File: config.mk
export PLATFORM = asap7
export DESIGN_NAME = rbi_ring_arb_flat
export DESIGN_NICKNAME = d
export VERILOG_FILES = /design/src/rtl/rbi_ring_arb_if.sv /design/src/rtl/rbi_ring_arb.sv /design/src/flat_wrapper.sv
export SDC_FILE = /design/constraint.sdc
export NUM_CORES = 1
export LEC_CHECK = 0
export ABC_CLOCK_PERIOD_IN_PS = 625
export BUFFER_PORTS_ARGS = -buffer_cell BUFx2_ASAP7_75t_R
export CAP_MARGIN = 15
export CORE_AREA = 2 2 26.4 26.6
export CORNER = WC
export CTS_BUF_LIST = BUFx2_ASAP7_75t_R BUFx4_ASAP7_75t_R BUFx8_ASAP7_75t_R
export DETAILED_ROUTE_END_ITERATION = 7
export DIE_AREA = 0 0 28.4 28.6
export SKIP_LAST_GASP = 1
export SYNTH_ARGS = -nofsm -noshare
export SYNTH_HDL_FRONTEND = slang
export SYNTH_SLANG_ARGS = --single-unit
File: constraint.sdc
# times in ps, capacitances in fF
create_clock -name clock -period 625 [get_ports clock]
set_input_delay 0 -clock clock [delete_from_list [all_inputs] [get_ports clock]]
set_output_delay 0 -clock clock [all_outputs]
set_load 1 [all_outputs]
File: src/rtl/rbi_ring_arb_if.sv
// Ring arbiter bus bundle: two request ports, ring slot in/out,
// response strobes and drain control.
interface rbi_ring_arb_if;
  logic [7:0]   unitNodeId;

  logic         reqValidA;
  logic         reqReadyA;
  logic [6:0]   reqSeqA;
  logic [15:0]  reqOpmA;
  logic [47:0]  reqAddrA;
  logic [127:0] reqDataA;

  logic         reqValidB;
  logic         reqReadyB;
  logic [6:0]   reqSeqB;
  logic [15:0]  reqOpmB;
  logic [47:0]  reqAddrB;
  logic [127:0] reqDataB;

  logic [15:0]  memSeqIn;
  logic [15:0]  memOpmIn;
  logic [47:0]  memAddrIn;
  logic [127:0] memDataIn;

  logic [15:0]  memSeqOut;
  logic [15:0]  memOpmOut;
  logic [47:0]  memAddrOut;
  logic [127:0] memDataOut;

  logic         respValidA;
  logic         respValidB;
  logic         drainReq;
  logic         drained;
  logic         errStray;

  modport slave (
    input  unitNodeId,
    input  reqValidA, reqSeqA, reqOpmA, reqAddrA, reqDataA,
    output reqReadyA,
    input  reqValidB, reqSeqB, reqOpmB, reqAddrB, reqDataB,
    output reqReadyB,
    input  memSeqIn, memOpmIn, memAddrIn, memDataIn,
    output memSeqOut, memOpmOut, memAddrOut, memDataOut,
    output respValidA, respValidB,
    input  drainReq,
    output drained, errStray
  );

  modport master (
    output unitNodeId,
    output reqValidA, reqSeqA, reqOpmA, reqAddrA, reqDataA,
    input  reqReadyA,
    output reqValidB, reqSeqB, reqOpmB, reqAddrB, reqDataB,
    input  reqReadyB,
    output memSeqIn, memOpmIn, memAddrIn, memDataIn,
    input  memSeqOut, memOpmOut, memAddrOut, memDataOut,
    input  respValidA, respValidB,
    output drainReq,
    input  drained, errStray
  );
endinterface

File: src/rtl/rbi_ring_arb.sv
// Two-port ring bus injector: consumes own responses, forwards
// foreign slots, round-robin injects requests into free slots.
module rbi_ring_arb (
  input  logic          clock,
  input  logic          reset,
  rbi_ring_arb_if.slave bus
);

  localparam logic [15:0] JX2_RBI_OPM_IDLE = 16'h0000;

  typedef enum logic [1:0] {
    RUN,
    DRAIN,
    QUIET
  } state_t;

  state_t     state;
  logic [2:0] countA;
  logic [2:0] countB;
  logic [2:0] nextCountA;
  logic [2:0] nextCountB;
  logic       rrPtr;
  logic       isResp;
  logic       slotFree;
  logic       respA;
  logic       respB;
  logic       eligA;
  logic       eligB;
  logic       grantA;
  logic       grantB;

  // Slot classification, arbitration and counter next-state.
  always_comb begin
    isResp   = (bus.memOpmIn[7:6] == 2'b01) &&
               (bus.memSeqIn[15:8] == bus.unitNodeId);
    slotFree = (bus.memOpmIn[7:0] == JX2_RBI_OPM_IDLE[7:0]) || isResp;
    respA    = !reset && isResp && !bus.memSeqIn[7];
    respB    = !reset && isResp && bus.memSeqIn[7];
    eligA    = !reset && bus.reqValidA && (countA < 3'd4) &&
               (state == RUN) && slotFree;
    eligB    = !reset && bus.reqValidB && (countB < 3'd4) &&
               (state == RUN) && slotFree;
    grantA   = eligA && (!eligB || !rrPtr);
    grantB   = eligB && (!eligA || rrPtr);

    nextCountA = countA;
    if (grantA && !respA)
      nextCountA = countA + 3'd1;
    else if (respA && !grantA && countA != 3'd0)
      nextCountA = countA - 3'd1;

    nextCountB = countB;
    if (grantB && !respB)
      nextCountB = countB + 3'd1;
    else if (respB && !grantB && countB != 3'd0)
      nextCountB = countB - 3'd1;
  end

  assign bus.reqReadyA  = grantA;
  assign bus.reqReadyB  = grantB;
  assign bus.respValidA = respA;
  assign bus.respValidB = respB;
  assign bus.errStray   = (respA && countA == 3'd0) ||
                          (respB && countB == 3'd0);
  assign bus.drained    = (state == QUIET);

  // Drain FSM; QUIET is judged on post-update counts.
  always_ff @(posedge clock) begin
    if (reset) begin
      state <= RUN;
    end else begin
      unique case (state)
        RUN:
          if (bus.drainReq) state <= DRAIN;
        DRAIN:
          if (!bus.drainReq)
            state <= RUN;
          else if (nextCountA == 3'd0 && nextCountB == 3'd0)
            state <= QUIET;
        QUIET:
          if (!bus.drainReq) state <= RUN;
        default:
          state <= RUN;
      endcase
    end
  end

  // Outstanding counters, round-robin pointer and ring out slot.
  always_ff @(posedge clock) begin
    if (reset) begin
      countA         <= 3'd0;
      countB         <= 3'd0;
      rrPtr          <= 1'b0;
      bus.memSeqOut  <= 16'h0;
      bus.memOpmOut  <= JX2_RBI_OPM_IDLE;
      bus.memAddrOut <= 48'h0;
      bus.memDataOut <= 128'h0;
    end else begin
      countA <= nextCountA;
      countB <= nextCountB;
      if (grantA)
        rrPtr <= 1'b1;
      else if (grantB)
        rrPtr <= 1'b0;

      if (!slotFree) begin
        bus.memSeqOut  <= bus.memSeqIn;
        bus.memOpmOut  <= bus.memOpmIn;
        bus.memAddrOut <= bus.memAddrIn;
        bus.memDataOut <= bus.memDataIn;
      end else if (grantA) begin
        bus.memSeqOut  <= {bus.unitNodeId, 1'b0, bus.reqSeqA};
        bus.memOpmOut  <= bus.reqOpmA;
        bus.memAddrOut <= bus.reqAddrA;
        bus.memDataOut <= bus.reqDataA;
      end else if (grantB) begin
        bus.memSeqOut  <= {bus.unitNodeId, 1'b1, bus.reqSeqB};
        bus.memOpmOut  <= bus.reqOpmB;
        bus.memAddrOut <= bus.reqAddrB;
        bus.memDataOut <= bus.reqDataB;
      end else begin
        bus.memSeqOut  <= 16'h0;
        bus.memOpmOut  <= JX2_RBI_OPM_IDLE;
        bus.memAddrOut <= 48'h0;
        bus.memDataOut <= 128'h0;
      end
    end
  end

endmodule

File: src/flat_wrapper.sv
// flat-port wrapper written by rule: the top's interface ports become plain ports
module rbi_ring_arb_flat 
  (clock, reset, bus_unitNodeId, bus_reqValidA, bus_reqSeqA, bus_reqOpmA, bus_reqAddrA, bus_reqDataA, bus_reqReadyA, bus_reqValidB, bus_reqSeqB, bus_reqOpmB, bus_reqAddrB, bus_reqDataB, bus_reqReadyB, bus_memSeqIn, bus_memOpmIn, bus_memAddrIn, bus_memDataIn, bus_memSeqOut, bus_memOpmOut, bus_memAddrOut, bus_memDataOut, bus_respValidA, bus_respValidB, bus_drainReq, bus_drained, bus_errStray);
  rbi_ring_arb_if bus_i ();
  input  logic clock;
  input  logic reset;
  input wire logic [$bits(bus_i.unitNodeId)-1:0] bus_unitNodeId;
  input wire logic [$bits(bus_i.reqValidA)-1:0] bus_reqValidA;
  input wire logic [$bits(bus_i.reqSeqA)-1:0] bus_reqSeqA;
  input wire logic [$bits(bus_i.reqOpmA)-1:0] bus_reqOpmA;
  input wire logic [$bits(bus_i.reqAddrA)-1:0] bus_reqAddrA;
  input wire logic [$bits(bus_i.reqDataA)-1:0] bus_reqDataA;
  output wire logic [$bits(bus_i.reqReadyA)-1:0] bus_reqReadyA;
  input wire logic [$bits(bus_i.reqValidB)-1:0] bus_reqValidB;
  input wire logic [$bits(bus_i.reqSeqB)-1:0] bus_reqSeqB;
  input wire logic [$bits(bus_i.reqOpmB)-1:0] bus_reqOpmB;
  input wire logic [$bits(bus_i.reqAddrB)-1:0] bus_reqAddrB;
  input wire logic [$bits(bus_i.reqDataB)-1:0] bus_reqDataB;
  output wire logic [$bits(bus_i.reqReadyB)-1:0] bus_reqReadyB;
  input wire logic [$bits(bus_i.memSeqIn)-1:0] bus_memSeqIn;
  input wire logic [$bits(bus_i.memOpmIn)-1:0] bus_memOpmIn;
  input wire logic [$bits(bus_i.memAddrIn)-1:0] bus_memAddrIn;
  input wire logic [$bits(bus_i.memDataIn)-1:0] bus_memDataIn;
  output wire logic [$bits(bus_i.memSeqOut)-1:0] bus_memSeqOut;
  output wire logic [$bits(bus_i.memOpmOut)-1:0] bus_memOpmOut;
  output wire logic [$bits(bus_i.memAddrOut)-1:0] bus_memAddrOut;
  output wire logic [$bits(bus_i.memDataOut)-1:0] bus_memDataOut;
  output wire logic [$bits(bus_i.respValidA)-1:0] bus_respValidA;
  output wire logic [$bits(bus_i.respValidB)-1:0] bus_respValidB;
  input wire logic [$bits(bus_i.drainReq)-1:0] bus_drainReq;
  output wire logic [$bits(bus_i.drained)-1:0] bus_drained;
  output wire logic [$bits(bus_i.errStray)-1:0] bus_errStray;
  assign bus_i.unitNodeId = bus_unitNodeId;
  assign bus_i.reqValidA = bus_reqValidA;
  assign bus_i.reqSeqA = bus_reqSeqA;
  assign bus_i.reqOpmA = bus_reqOpmA;
  assign bus_i.reqAddrA = bus_reqAddrA;
  assign bus_i.reqDataA = bus_reqDataA;
  assign bus_reqReadyA = bus_i.reqReadyA;
  assign bus_i.reqValidB = bus_reqValidB;
  assign bus_i.reqSeqB = bus_reqSeqB;
  assign bus_i.reqOpmB = bus_reqOpmB;
  assign bus_i.reqAddrB = bus_reqAddrB;
  assign bus_i.reqDataB = bus_reqDataB;
  assign bus_reqReadyB = bus_i.reqReadyB;
  assign bus_i.memSeqIn = bus_memSeqIn;
  assign bus_i.memOpmIn = bus_memOpmIn;
  assign bus_i.memAddrIn = bus_memAddrIn;
  assign bus_i.memDataIn = bus_memDataIn;
  assign bus_memSeqOut = bus_i.memSeqOut;
  assign bus_memOpmOut = bus_i.memOpmOut;
  assign bus_memAddrOut = bus_i.memAddrOut;
  assign bus_memDataOut = bus_i.memDataOut;
  assign bus_respValidA = bus_i.respValidA;
  assign bus_respValidB = bus_i.respValidB;
  assign bus_i.drainReq = bus_drainReq;
  assign bus_drained = bus_i.drained;
  assign bus_errStray = bus_i.errStray;
  rbi_ring_arb u_core (.clock(clock), .reset(reset), .bus(bus_i));
endmodule
==> flow_summary.json, run 1 <==
{
  "status": "finished with violations",
  "failed_checks": "hold timing, slew limit",
  "drt_wl_total_mm": 8.83,
  "drt-wirelength-per-cell_um": 2.75,
  "insertedDiodeCount": 0,
  "route.vias.total": 21300,
  "path_common_cell": "BUFx2_ASAP7_75t_R",
  "max_stage_delay_ps": 90,
  "critical_path_required_ps": 732,
  "hold_path_startpoint": "bus_reqDataB[64]",
  "hold_viol": 152,
  "syn_to_final_growth_pct": 88.5,
  "finalWorstPathRequiredPeriod_ps": 602,
  "core-area_um2": 590,
  "tritoncts": "done",
  "place.port_buffers": 832,
  "fp.dieArea_um2": 812,
  "worst_setup_path_startpoint": "u_core.rrPtr",
  "setup_slack_ps": 23.3,
  "yosys_register_bits": 217,
  "drv_slew": 33,
  "seqCellArea_um2": 63.3,
  "fraction_of_the_cycle_the_final_worst_path_needs_pct": 96.3,
  "globalRouteOverflowTotal": 0,
  "achievable-frequency_mhz": 1660,
  "filler_cell_count": 2830,
  "timing.clock.skew_ps": 7.86,
  "final-setup-viol-count": 0,
  "fin_nets": 3631,
  "detail_route.iter0.violations": 591,
  "timing.setup.tns_ps": 0,
  "synth_largest_area_cell": "DFFHQNx1_ASAP7_75t_R",
  "cts_buffers": 29,
  "clock-root-buffer": "BUFx8_ASAP7_75t_R",
  "hold_class": "input pin to flip-flop",
  "mappedNetlistArea_um2": 156,
  "worst_setup_path_start_kind": "flip-flop",
  "p_leak_nw": 3930,
  "die-height_um": 28.6,
  "post_synthesis_cells": 1278,
  "seq_area_frac_synth_pct": 40.6,
  "crit_path_max_fanout": 32,
  "netlist_top_cells_area": "DFFHQNx1_ASAP7_75t_R 41%, AO32x1_ASAP7_75t_R 14%, OA21x2_ASAP7_75t_R 13%, AND3x1_ASAP7_75t_R 11%, BUFx2_ASAP7_75t_R 6.3%",
  "drt_pass_1_iters": 4,
  "cts_post_setup_buffers_inserted": 0,
  "synth.top_cell.area_share_pct": 40.6,
  "category_of_the_critical_setup_timing_path": "flip-flop to flip-flop",
  "pwr_density_cell_mw_per_mm2": 2950,
  "worstReg2RegStart": "u_core.rrPtr",
  "floorplan.io_pins": 833,
  "place_worst_setup_slack_ps": 62.0,
  "post_synth_num_cell_types": 30,
  "drtAntennaViolNets": 0,
  "dieWidth_um": 28.4,
  "endpoint_kind": "flip-flop",
  "chain_of_cells_forming_the_critical_path": "AND3x1 > OR5x1 > INVx1 > AND2x4 > BUFx3 > AO32x1 > BUFx2 > OA21x2 > BUFx2 > BUFx2",
  "synthesis.nets": 1897,
  "clk_latency_ps": 122,
  "core.rowCount": 90,
  "cts_num_sinks": 217,
  "ys.flop_type": "DFFHQNx1_ASAP7_75t_R",
  "drc": 0,
  "finalWeightedCongestion": 0.628,
  "clk_transition_reported_paths_ps": 23,
  "yosysWarnings": 1,
  "critPathSlowestCell": "DFFHQNx1_ASAP7_75t_R",
  "slew_headroom_pct": -2.39,
  "avgSynthCellArea_um2": 0.122,
  "final_layout_size_suffix_gt1_share_pct": 71.0,
  "multi_input_area_um2": 72.5,
  "grt_first_pass_wirelength_mm": 11.4,
  "power.ir.vdd_worst_uv": 1380,
  "signal_arrival_time_at_the_worst_endpoint_ps": 709,
  "maximum_number_of_pins_on_one_net_before_global_route_repair": 100,
  "worst_hold_slack_ps": -33.4,
  "dp_hpwl_mm": 6.39,
  "slew_of_the_pin_with_the_lowest_slew_margin_ps": 328,
  "avgViaCountPerCell": 6.64,
  "synth-async-reset-ratio_pct": 0,
  "timing.max_cap.violations": 0,
  "rsz0062_at_grt": "false",
  "clock_path_buffers": 3,
  "grt_pass1_vias": 17600,
  "ctsHtreeMaxLevel": 1,
  "start_util_pct": 26.4,
  "overall_track_demand_over_capacity_in_global_routing_pct": 11.5
}
layer usage:
| layer | vias up | global-route usage, % | routed length (um) |
|---|---|---|---|
| M1 | 8047 | - | - |
| M2 | 10500 | 21.2 | 2480 |
| M3 | 2134 | 19.6 | 3730 |
| M4 | 631 | 8.36 | 1630 |
| M5 | 8 | 8.48 | 987 |
| M6 | 4 | 0.121 | 6 |
| M7 | - | 0 | 0 |
cell usage after synthesis (2+ instances only):
master and count:
INVx1_ASAP7_75t_R 221, DFFHQNx1_ASAP7_75t_R 217, AND3x1_ASAP7_75t_R 197, OA21x2_ASAP7_75t_R 197, AO32x1_ASAP7_75t_R 189, BUFx2_ASAP7_75t_R 134
AND2x2_ASAP7_75t_R 35, AO21x1_ASAP7_75t_R 15, AO222x2_ASAP7_75t_R 10, OR5x1_ASAP7_75t_R 8, NAND2x1_ASAP7_75t_R 5, OA211x2_ASAP7_75t_R 5
XNOR2x2_ASAP7_75t_R 5, BUFx3_ASAP7_75t_R 4, NOR2x1_ASAP7_75t_R 4, XNOR2x1_ASAP7_75t_R 4, AND4x1_ASAP7_75t_R 3, AND5x1_ASAP7_75t_R 3
AOI21x1_ASAP7_75t_R 3, OAI21x1_ASAP7_75t_R 3, OR3x1_ASAP7_75t_R 3, OR4x1_ASAP7_75t_R 3, AO221x1_ASAP7_75t_R 2, BUFx6f_ASAP7_75t_R 2
final timing paths:
| check | cells past startpoint | to | slack [ps] |
|---|---|---|---|
| hold / removal | 4 | u_core.bus.memDataOut[64] | -33 |
| setup reg to reg | 10 | u_core.bus.memDataOut[11] | 23 |
| hold reg to reg | 2 | u_core.rrPtr | 122 |
| setup / recovery | 10 | u_core.bus.memDataOut[11] | 23 |
cells by family (layout without fill, tap and decap cells):
| family | after synthesis | in the layout | share of synthesized area (%) |
|---|---|---|---|
| simple gates | 265 | 265 | 15.2 |
| compound gates | 425 | 425 | 30.2 |
| buf+inv | 361 | 2117 | 12.9 |
| flops | 217 | 217 | 40.6 |
| xor+xnor | 10 | 10 | 1.07 |
through the flow:
step	util, %	hold slack (ps)	area, um2	std cells	total power, W
6_report	49.7	-33.4	294	3214	0.000866
5_1_grt	49.7	-41.5	294	3214	0.000890
4_1_cts	43.1	-71.2	254	2675	0.000823
3_5_place_dp	36.2	51.3	214	2175	0.000491
3_3_place_gp	36.2	50.6	214	2175	0.000491
2_1_floorplan	-	17.2	156	1278	0.000409
repair_timing:
item                                    4_1_cts  5_1_grt
endpoints found under the setup margin        0        1
resized for setup                             0        1
hold buffers                                447      539
endpoints found under the hold margin       213      209
worst max-delay path, delay by kind of cell (launching register included):
| kind | cells | cell delay (ps) |
|---|---|---|
| flops | 1 | 90 |
| buf+inv | 5 | 213 |
| simple gates | 3 | 183 |
| compound gates | 2 | 92 |
report_power, final:
| part | switching (W) | total, W | internal [W] | leakage, nW |
|---|---|---|---|---|
| clock network | 0.000128 | 0.000302 | 0.000173 | 141 |
| registers | 0.00000546 | 0.000341 | 0.000335 | 622 |
| logic | 0.0000753 | 0.000223 | 0.000145 | 3160 |
| total | 0.000209 | 0.000866 | 0.000653 | 3930 |
registers in the layout, summed over array words and instances, names as in the netlist:
| name | count |
|---|---|
| u_core.bus.memOpmOut | 16 |
| u_core.rrPtr | 1 |
| u_core.countA | 3 |
| u_core.countB | 3 |
| u_core.bus.memSeqOut | 16 |
| u_core.state | 2 |
| u_core.bus.memAddrOut | 48 |
| u_core.bus.memDataOut | 128 |
area by class of cell:
| class | count | share of cell area (%) |
|---|---|---|
| multi-input combinational | 700 | 24.7 |
| clock buffer | 44 | 2.45 |
| sequential | 217 | 21.6 |
| inverter | 221 | 3.31 |
| timing repair buffer | 1843 | 46.0 |
| clock inverter | 9 | 0.199 |
| tap | 180 | 1.79 |
cells in the final DEF, fill, tap and decap left out, types with 8 or more instances in the layout:
master / n
AO32x1_ASAP7_75t_R: 189
BUFx2_ASAP7_75t_R: 1833
OA21x2_ASAP7_75t_R: 197
BUFx8_ASAP7_75t_R: 39
OR5x1_ASAP7_75t_R: 8
AND2x2_ASAP7_75t_R: 34
AO21x1_ASAP7_75t_R: 15
INVx1_ASAP7_75t_R: 220
DFFHQNx1_ASAP7_75t_R: 217
AND3x1_ASAP7_75t_R: 197
AO222x2_ASAP7_75t_R: 10
No activity file was read; power rests on OpenSTA's default activity.
==> run 2, diff against run 1 <==
--- a/config.mk
+++ b/config.mk
@@ -5,14 +5,14 @@
 export SDC_FILE = /design/constraint.sdc
 export NUM_CORES = 1
 export LEC_CHECK = 0
-export ABC_CLOCK_PERIOD_IN_PS = 625
+export ABC_CLOCK_PERIOD_IN_PS = 496
 export BUFFER_PORTS_ARGS = -buffer_cell BUFx2_ASAP7_75t_R
 export CAP_MARGIN = 15
-export CORE_AREA = 2 2 26.4 26.6
+export CORE_AREA = 2 2 26.8 27
 export CORNER = WC
 export CTS_BUF_LIST = BUFx2_ASAP7_75t_R BUFx4_ASAP7_75t_R BUFx8_ASAP7_75t_R
 export DETAILED_ROUTE_END_ITERATION = 7
-export DIE_AREA = 0 0 28.4 28.6
+export DIE_AREA = 0 0 28.8 29
 export SKIP_LAST_GASP = 1
 export SYNTH_ARGS = -nofsm -noshare
 export SYNTH_HDL_FRONTEND = slang
==> constraint.sdc (replaced) <==
# times in ps, capacitances in fF
create_clock -name clock -period 496 [get_ports clock]
set_input_delay 0 -clock clock [delete_from_list [all_inputs] [get_ports clock]]
set_output_delay 0 -clock clock [all_outputs]
set_load 1 [all_outputs]
==> run 2 against run 1 <==
The flow finishes with violations (hold timing). Flip-flop and latch count did not move. Design area rose by 1.4%. Core utilization fell by 1.3 points. Sequential share of layout area fell by 0.29 points. Critical endpoint is now u_core.bus.memDataOut[126]. Critical path depth fell by 2.
==> flow_summary.json, run 2 (synthesized netlist as in run 1, its figures left out) <==
{
  "finish.utilization_pct": 48.5,
  "grt_pass1_vias": 17700,
  "grt-busiest-layer": "M2",
  "reg.largest.list": "u_core.bus.memDataOut x128, u_core.bus.memAddrOut x48",
  "final-setup-viol-count": 0,
  "dp_hpwl_mm": 6.74,
  "finalWorstPathRequiredPeriod_ps": 493,
  "critPathSlowestCell": "DFFHQNx1_ASAP7_75t_R",
  "cp_num_cells": 8,
  "timing.clock.skew_ps": 8.62,
  "layout.cells.most_common": "BUFx2_ASAP7_75t_R",
  "drt_wl_total_mm": 9.26,
  "mostFrequentLayoutCells": "1852 x BUFx2_ASAP7_75t_R, 219 x INVx1_ASAP7_75t_R, 217 x DFFHQNx1_ASAP7_75t_R",
  "place.port_buffers": 832,
  "slew_headroom_pct": 13.5,
  "drtAntennaViolNets": 0,
  "critical_path_required_ps": 598,
  "dieWidth_um": 28.8,
  "ctsHtreeMaxLevel": 1,
  "filler_cell_count": 2726,
  "finalWeightedCongestion": 0.625,
  "fp.dieArea_um2": 835,
  "clock-root-buffer": "BUFx8_ASAP7_75t_R",
  "clock_path_buffers": 3,
  "globalRouteOverflowTotal": 0,
  "die-height_um": 29,
  "hold_viol": 194,
  "clk_latency_ps": 125,
  "failed_checks": "hold timing",
  "pwr_density_cell_mw_per_mm2": 3660,
  "status": "finished with violations",
  "drc": 0,
  "worst_setup_path_start_kind": "flip-flop",
  "signal_arrival_time_at_the_worst_endpoint_ps": 595,
  "category_of_the_critical_setup_timing_path": "flip-flop to flip-flop",
  "timing.max_cap.violations": 0,
  "drt-wirelength-per-cell_um": 2.84,
  "hold-path-cell-count": 3,
  "crit_path_max_fanout": 57,
  "hold_class": "input pin to flip-flop",
  "chain_of_cells_forming_the_critical_path": "INVx1 > OR5x1 > INVx2 > AND2x2 > BUFx10 > BUFx6f > AO32x1 > OA21x2",
  "numPlacedInstances": 2207,
  "endpoint_kind": "flip-flop",
  "overall_track_demand_over_capacity_in_global_routing_pct": 11.3,
  "start_util_pct": 25.4,
  "core-area_um2": 614,
  "maximum_number_of_pins_on_one_net_before_global_route_repair": 87,
  "grtUsagem4_pct": 7.82,
  "tritoncts": "done",
  "drv_slew": 0,
  "route.vias.total": 22100,
  "floorplan.io_pins": 833,
  "final_cells": 3254,
  "total_power_w": 0.00109,
  "largest_reg_flops": 128,
  "achievable-frequency_mhz": 2030,
  "cts_buffers": 29,
  "worstRegToRegCells": 8,
  "slew_of_the_pin_with_the_lowest_slew_margin_ps": 277,
  "syn_to_final_growth_pct": 91.1,
  "p_leak_nw": 3910,
  "worst_hold_slack_ps": -58.4,
  "final_layout_size_suffix_gt1_share_pct": 71.4,
  "core.rowCount": 92,
  "timing.critical_path.max_delay_family": "buffers and inverters",
  "gr-usage-m3_pct": 19.5,
  "gr-usage-m2_pct": 22.1,
  "avgViaCountPerCell": 6.81,
  "detail_route.iter0.violations": 690,
  "clk_transition_reported_paths_ps": 23,
  "fin_nets": 3672,
  "fraction_of_the_cycle_the_final_worst_path_needs_pct": 99.3,
  "registers.top_by_ff_count": "u_core.bus.memDataOut",
  "drt_pass_1_iters": 4,
  "power.ir.vdd_worst_uv": 1470,
  "cts_num_sinks": 217,
  "max_stage_delay_ps": 90,
  "insertedDiodeCount": 0,
  "worstPathBufferInverterCount": 4,
  "grt_first_pass_wirelength_mm": 11.5
}
## run 2: final cells by class
type,instances,area [um2],share of cell area (%)
sequential,217,63.3,21.3
timing repair buffer,1884,139,46.9
tap,184,5.37,1.80
inverter,221,9.72,3.27
clock inverter,3,0.190,0.0637
clock buffer,45,7.16,2.40
multi-input combinational,700,72.5,24.4
## run 2: what timing repair did
item                       4_1_cts  5_1_grt
hold endpoints to repair       212      207
setup endpoints to repair        2       78
pin swaps                        1        1
hold buffers                   454      543
setup buffers                    1        2
gates resized for setup          1        6
## run 2: where the power goes
group / switching, W / internal, W
Combinational: 0.000101 / 0.000187
Clock: 0.000155 / 0.000213
Sequential: 0.00000698 / 0.000422
Total: 0.000263 / 0.000823
## run 2: stage by stage
step | cell area, um2 | TNS, ps | setup WS (ps)
detailed placement | 217 | -76.1 | -5.90
floorplan | 156 | -11.1 | -11.1
CTS | 258 | 0 | 6.20
finish | 298 | 0 | 3.33
global route | 298 | -1.94 | -1.24
global placement | 217 | -9.35 | -1.34
## run 2: per-layer routing
metal	routed length (um)	vias to the layer above
M7	0	-
M6	6	0
M5	1000	4
M4	1680	657
M3	3840	2526
M2	2730	10800
M1	-	8124
## run 2: path summary, 6_finish.rpt
path                            slack (ps)                         end              start
worst max-delay path                     3  u_core.bus.memDataOut[126]    u_core.state[1]
worst min register to register         137                u_core.rrPtr       u_core.rrPtr
worst min-delay path                   -58   u_core.bus.memAddrOut[22]  bus_memAddrIn[22]
worst max register to register           3  u_core.bus.memDataOut[126]    u_core.state[1]
## run 2: worst reg2reg max path, delay by kind of cell (launching register included)
kind	cells	stage delay (ps)
AND/OR/NAND/NOR	2	120
buffers and inverters	4	181
AO/OA/AOI/OAI	2	79
flip-flops	1	90
==> run 3, diff against run 2 <==
--- a/config.mk
+++ b/config.mk
@@ -13,6 +13,7 @@
 export CTS_BUF_LIST = BUFx2_ASAP7_75t_R BUFx4_ASAP7_75t_R BUFx8_ASAP7_75t_R
 export DETAILED_ROUTE_END_ITERATION = 7
 export DIE_AREA = 0 0 28.8 29
+export MAX_ROUTING_LAYER = M5
 export SKIP_LAST_GASP = 1
 export SYNTH_ARGS = -nofsm -noshare
 export SYNTH_HDL_FRONTEND = slang
==> run 3 against run 2 <==
The flow finishes with violations (hold timing, setup timing). Combinational power is essentially flat. Sequential share of layout area shrank 0.053 points. Sequential power is essentially flat. Maximum frequency shrank 4.8%. Die area is the same. Wire length grew 1.0%. Global-route usage grew 3.5 points. Clock-buffer cell count grew 1. Flip-flop and latch count is the same. Critical endpoint unchanged. Largest cell class unchanged.
==> flow_summary.json, run 3 (synthesized netlist as in run 1, its figures left out) <==
{
  "fraction_of_the_cycle_the_final_worst_path_needs_pct": 104,
  "drv_slew": 0,
  "clock-root-buffer": "BUFx8_ASAP7_75t_R",
  "grt_pass1_vias": 17700,
  "registers.top_by_ff_count": "u_core.bus.memDataOut",
  "fin_nets": 3677,
  "worst_hold_slack_ps": -55.0,
  "mostFrequentLayoutCells": "1858 x BUFx2_ASAP7_75t_R, 219 x INVx1_ASAP7_75t_R, 217 x DFFHQNx1_ASAP7_75t_R",
  "route.vias.total": 22000,
  "cts_buffers": 29,
  "endpoint_kind": "flip-flop",
  "tritoncts": "done",
  "slew_of_the_pin_with_the_lowest_slew_margin_ps": 289,
  "clock_path_buffers": 3,
  "critical_path_required_ps": 596,
  "total_power_w": 0.00110,
  "hold_class": "input pin to flip-flop",
  "power.ir.vdd_worst_uv": 1420,
  "worst_setup_path_start_kind": "flip-flop",
  "globalRouteOverflowTotal": 0,
  "cts_num_sinks": 217,
  "drt-wirelength-per-cell_um": 2.87,
  "pwr_density_cell_mw_per_mm2": 3680,
  "timing.clock.skew_ps": 8.64,
  "drtAntennaViolNets": 0,
  "final-setup-viol-count": 33,
  "insertedDiodeCount": 0,
  "dp_hpwl_mm": 6.74,
  "multi_input_area_um2": 72.5,
  "grt_first_pass_wirelength_mm": 11.5,
  "final_layout_size_suffix_gt1_share_pct": 71.4,
  "status": "finished with violations",
  "core.rowCount": 92,
  "finalWorstPathRequiredPeriod_ps": 518,
  "slew_headroom_pct": 9.57,
  "filler_cell_count": 2737,
  "die-height_um": 29,
  "setup_slack_ps": -21.6,
  "start_util_pct": 25.4,
  "seqCellArea_um2": 63.3,
  "floorplan.io_pins": 833,
  "syn_to_final_growth_pct": 91.6,
  "drt_pass_1_iters": 4,
  "clk_transition_reported_paths_ps": 24,
  "detail_route.iter0.violations": 572,
  "avgViaCountPerCell": 6.75,
  "category_of_the_critical_setup_timing_path": "flip-flop to flip-flop",
  "layout.cells.most_common": "BUFx2_ASAP7_75t_R",
  "drc": 0,
  "achievable-frequency_mhz": 1930,
  "failed_checks": "hold timing, setup timing",
  "clk_latency_ps": 123,
  "crit_path_max_fanout": 56,
  "core-area_um2": 614,
  "timing.max_cap.violations": 0,
  "p_leak_nw": 3930,
  "ctsHtreeMaxLevel": 1,
  "finish.utilization_pct": 48.6,
  "fp.dieArea_um2": 835,
  "dieWidth_um": 28.8,
  "finalWeightedCongestion": 0.687,
  "timing.setup.tns_ps": -286,
  "reg.largest.list": "u_core.bus.memDataOut x128, u_core.bus.memAddrOut x48",
  "overall_track_demand_over_capacity_in_global_routing_pct": 14.8,
  "signal_arrival_time_at_the_worst_endpoint_ps": 617,
  "maximum_number_of_pins_on_one_net_before_global_route_repair": 84,
  "place.port_buffers": 832,
  "hold_viol": 196,
  "largest_reg_flops": 128,
  "drt_wl_total_mm": 9.35
}
-- run 3: path summary, 6_finish.rpt --
kind	slack, ps	cells after the start	start	to
setup / recovery	-22	8	u_core.state[1]	u_core.bus.memDataOut[126]
hold / removal	-55	3	bus_reqDataB[115]	u_core.bus.memDataOut[115]
setup reg to reg	-22	8	u_core.state[1]	u_core.bus.memDataOut[126]
hold reg to reg	138	3	u_core.rrPtr	u_core.rrPtr
-- run 3: timing repair --
action	CTS	global route
setup endpoints to repair	2	35
pin swaps	0	2
setup buffers	0	5
resized for setup	1	5
endpoints found under the hold margin	213	210
hold buffers	454	545
-- run 3: stage by stage --
step | worst slack, ps | cells | instance area, um2
after floorplan | -11.1 | 1278 | 156
after global placement | -0.894 | 2208 | 217
after detailed placement | -6.77 | 2208 | 217
after CTS | 0.452 | 2712 | 258
after global routing | -16.8 | 3262 | 298
final | -21.6 | 3262 | 298
-- run 3: power by group --
group / total [W] / switching [W] / internal [W] / leakage, nW
Sequential: 0.000430 / 0.00000726 / 0.000422 / 622
Combinational: 0.000292 / 0.000102 / 0.000188 / 3170
Clock: 0.000375 / 0.000159 / 0.000216 / 137
-- run 3: cell type report --
class                           count  area share (%)
Sequential cell                   217            21.2
Tap cell                          184            1.80
Clock inverter                      5           0.107
Multi-Input combinational cell    700            24.3
Timing Repair Buffer             1889            46.9
Inverter                          221            3.26
Clock buffer                       46            2.42
-- run 3: metal layers --
| layer | global-route usage (%) | wire length [um] |
|---|---|---|
| M7 | - | 0 |
| M6 | - | 0 |
| M5 | 6.72 | 881 |
| M4 | 8.03 | 1640 |
| M3 | 19.9 | 4040 |
| M2 | 22.1 | 2800 |
-- run 3: critical path, stage by stage (launching register included) --
cell and delay (ps):
DFFHQNx1_ASAP7_75t_R 92, INVx1_ASAP7_75t_R 30, OR5x1_ASAP7_75t_R 82, INVx2_ASAP7_75t_R 22, AND2x2_ASAP7_75t_R 39, BUFx10_ASAP7_75t_R 43
BUFx12f_ASAP7_75t_R 55, AO32x1_ASAP7_75t_R 45, OA21x2_ASAP7_75t_R 37
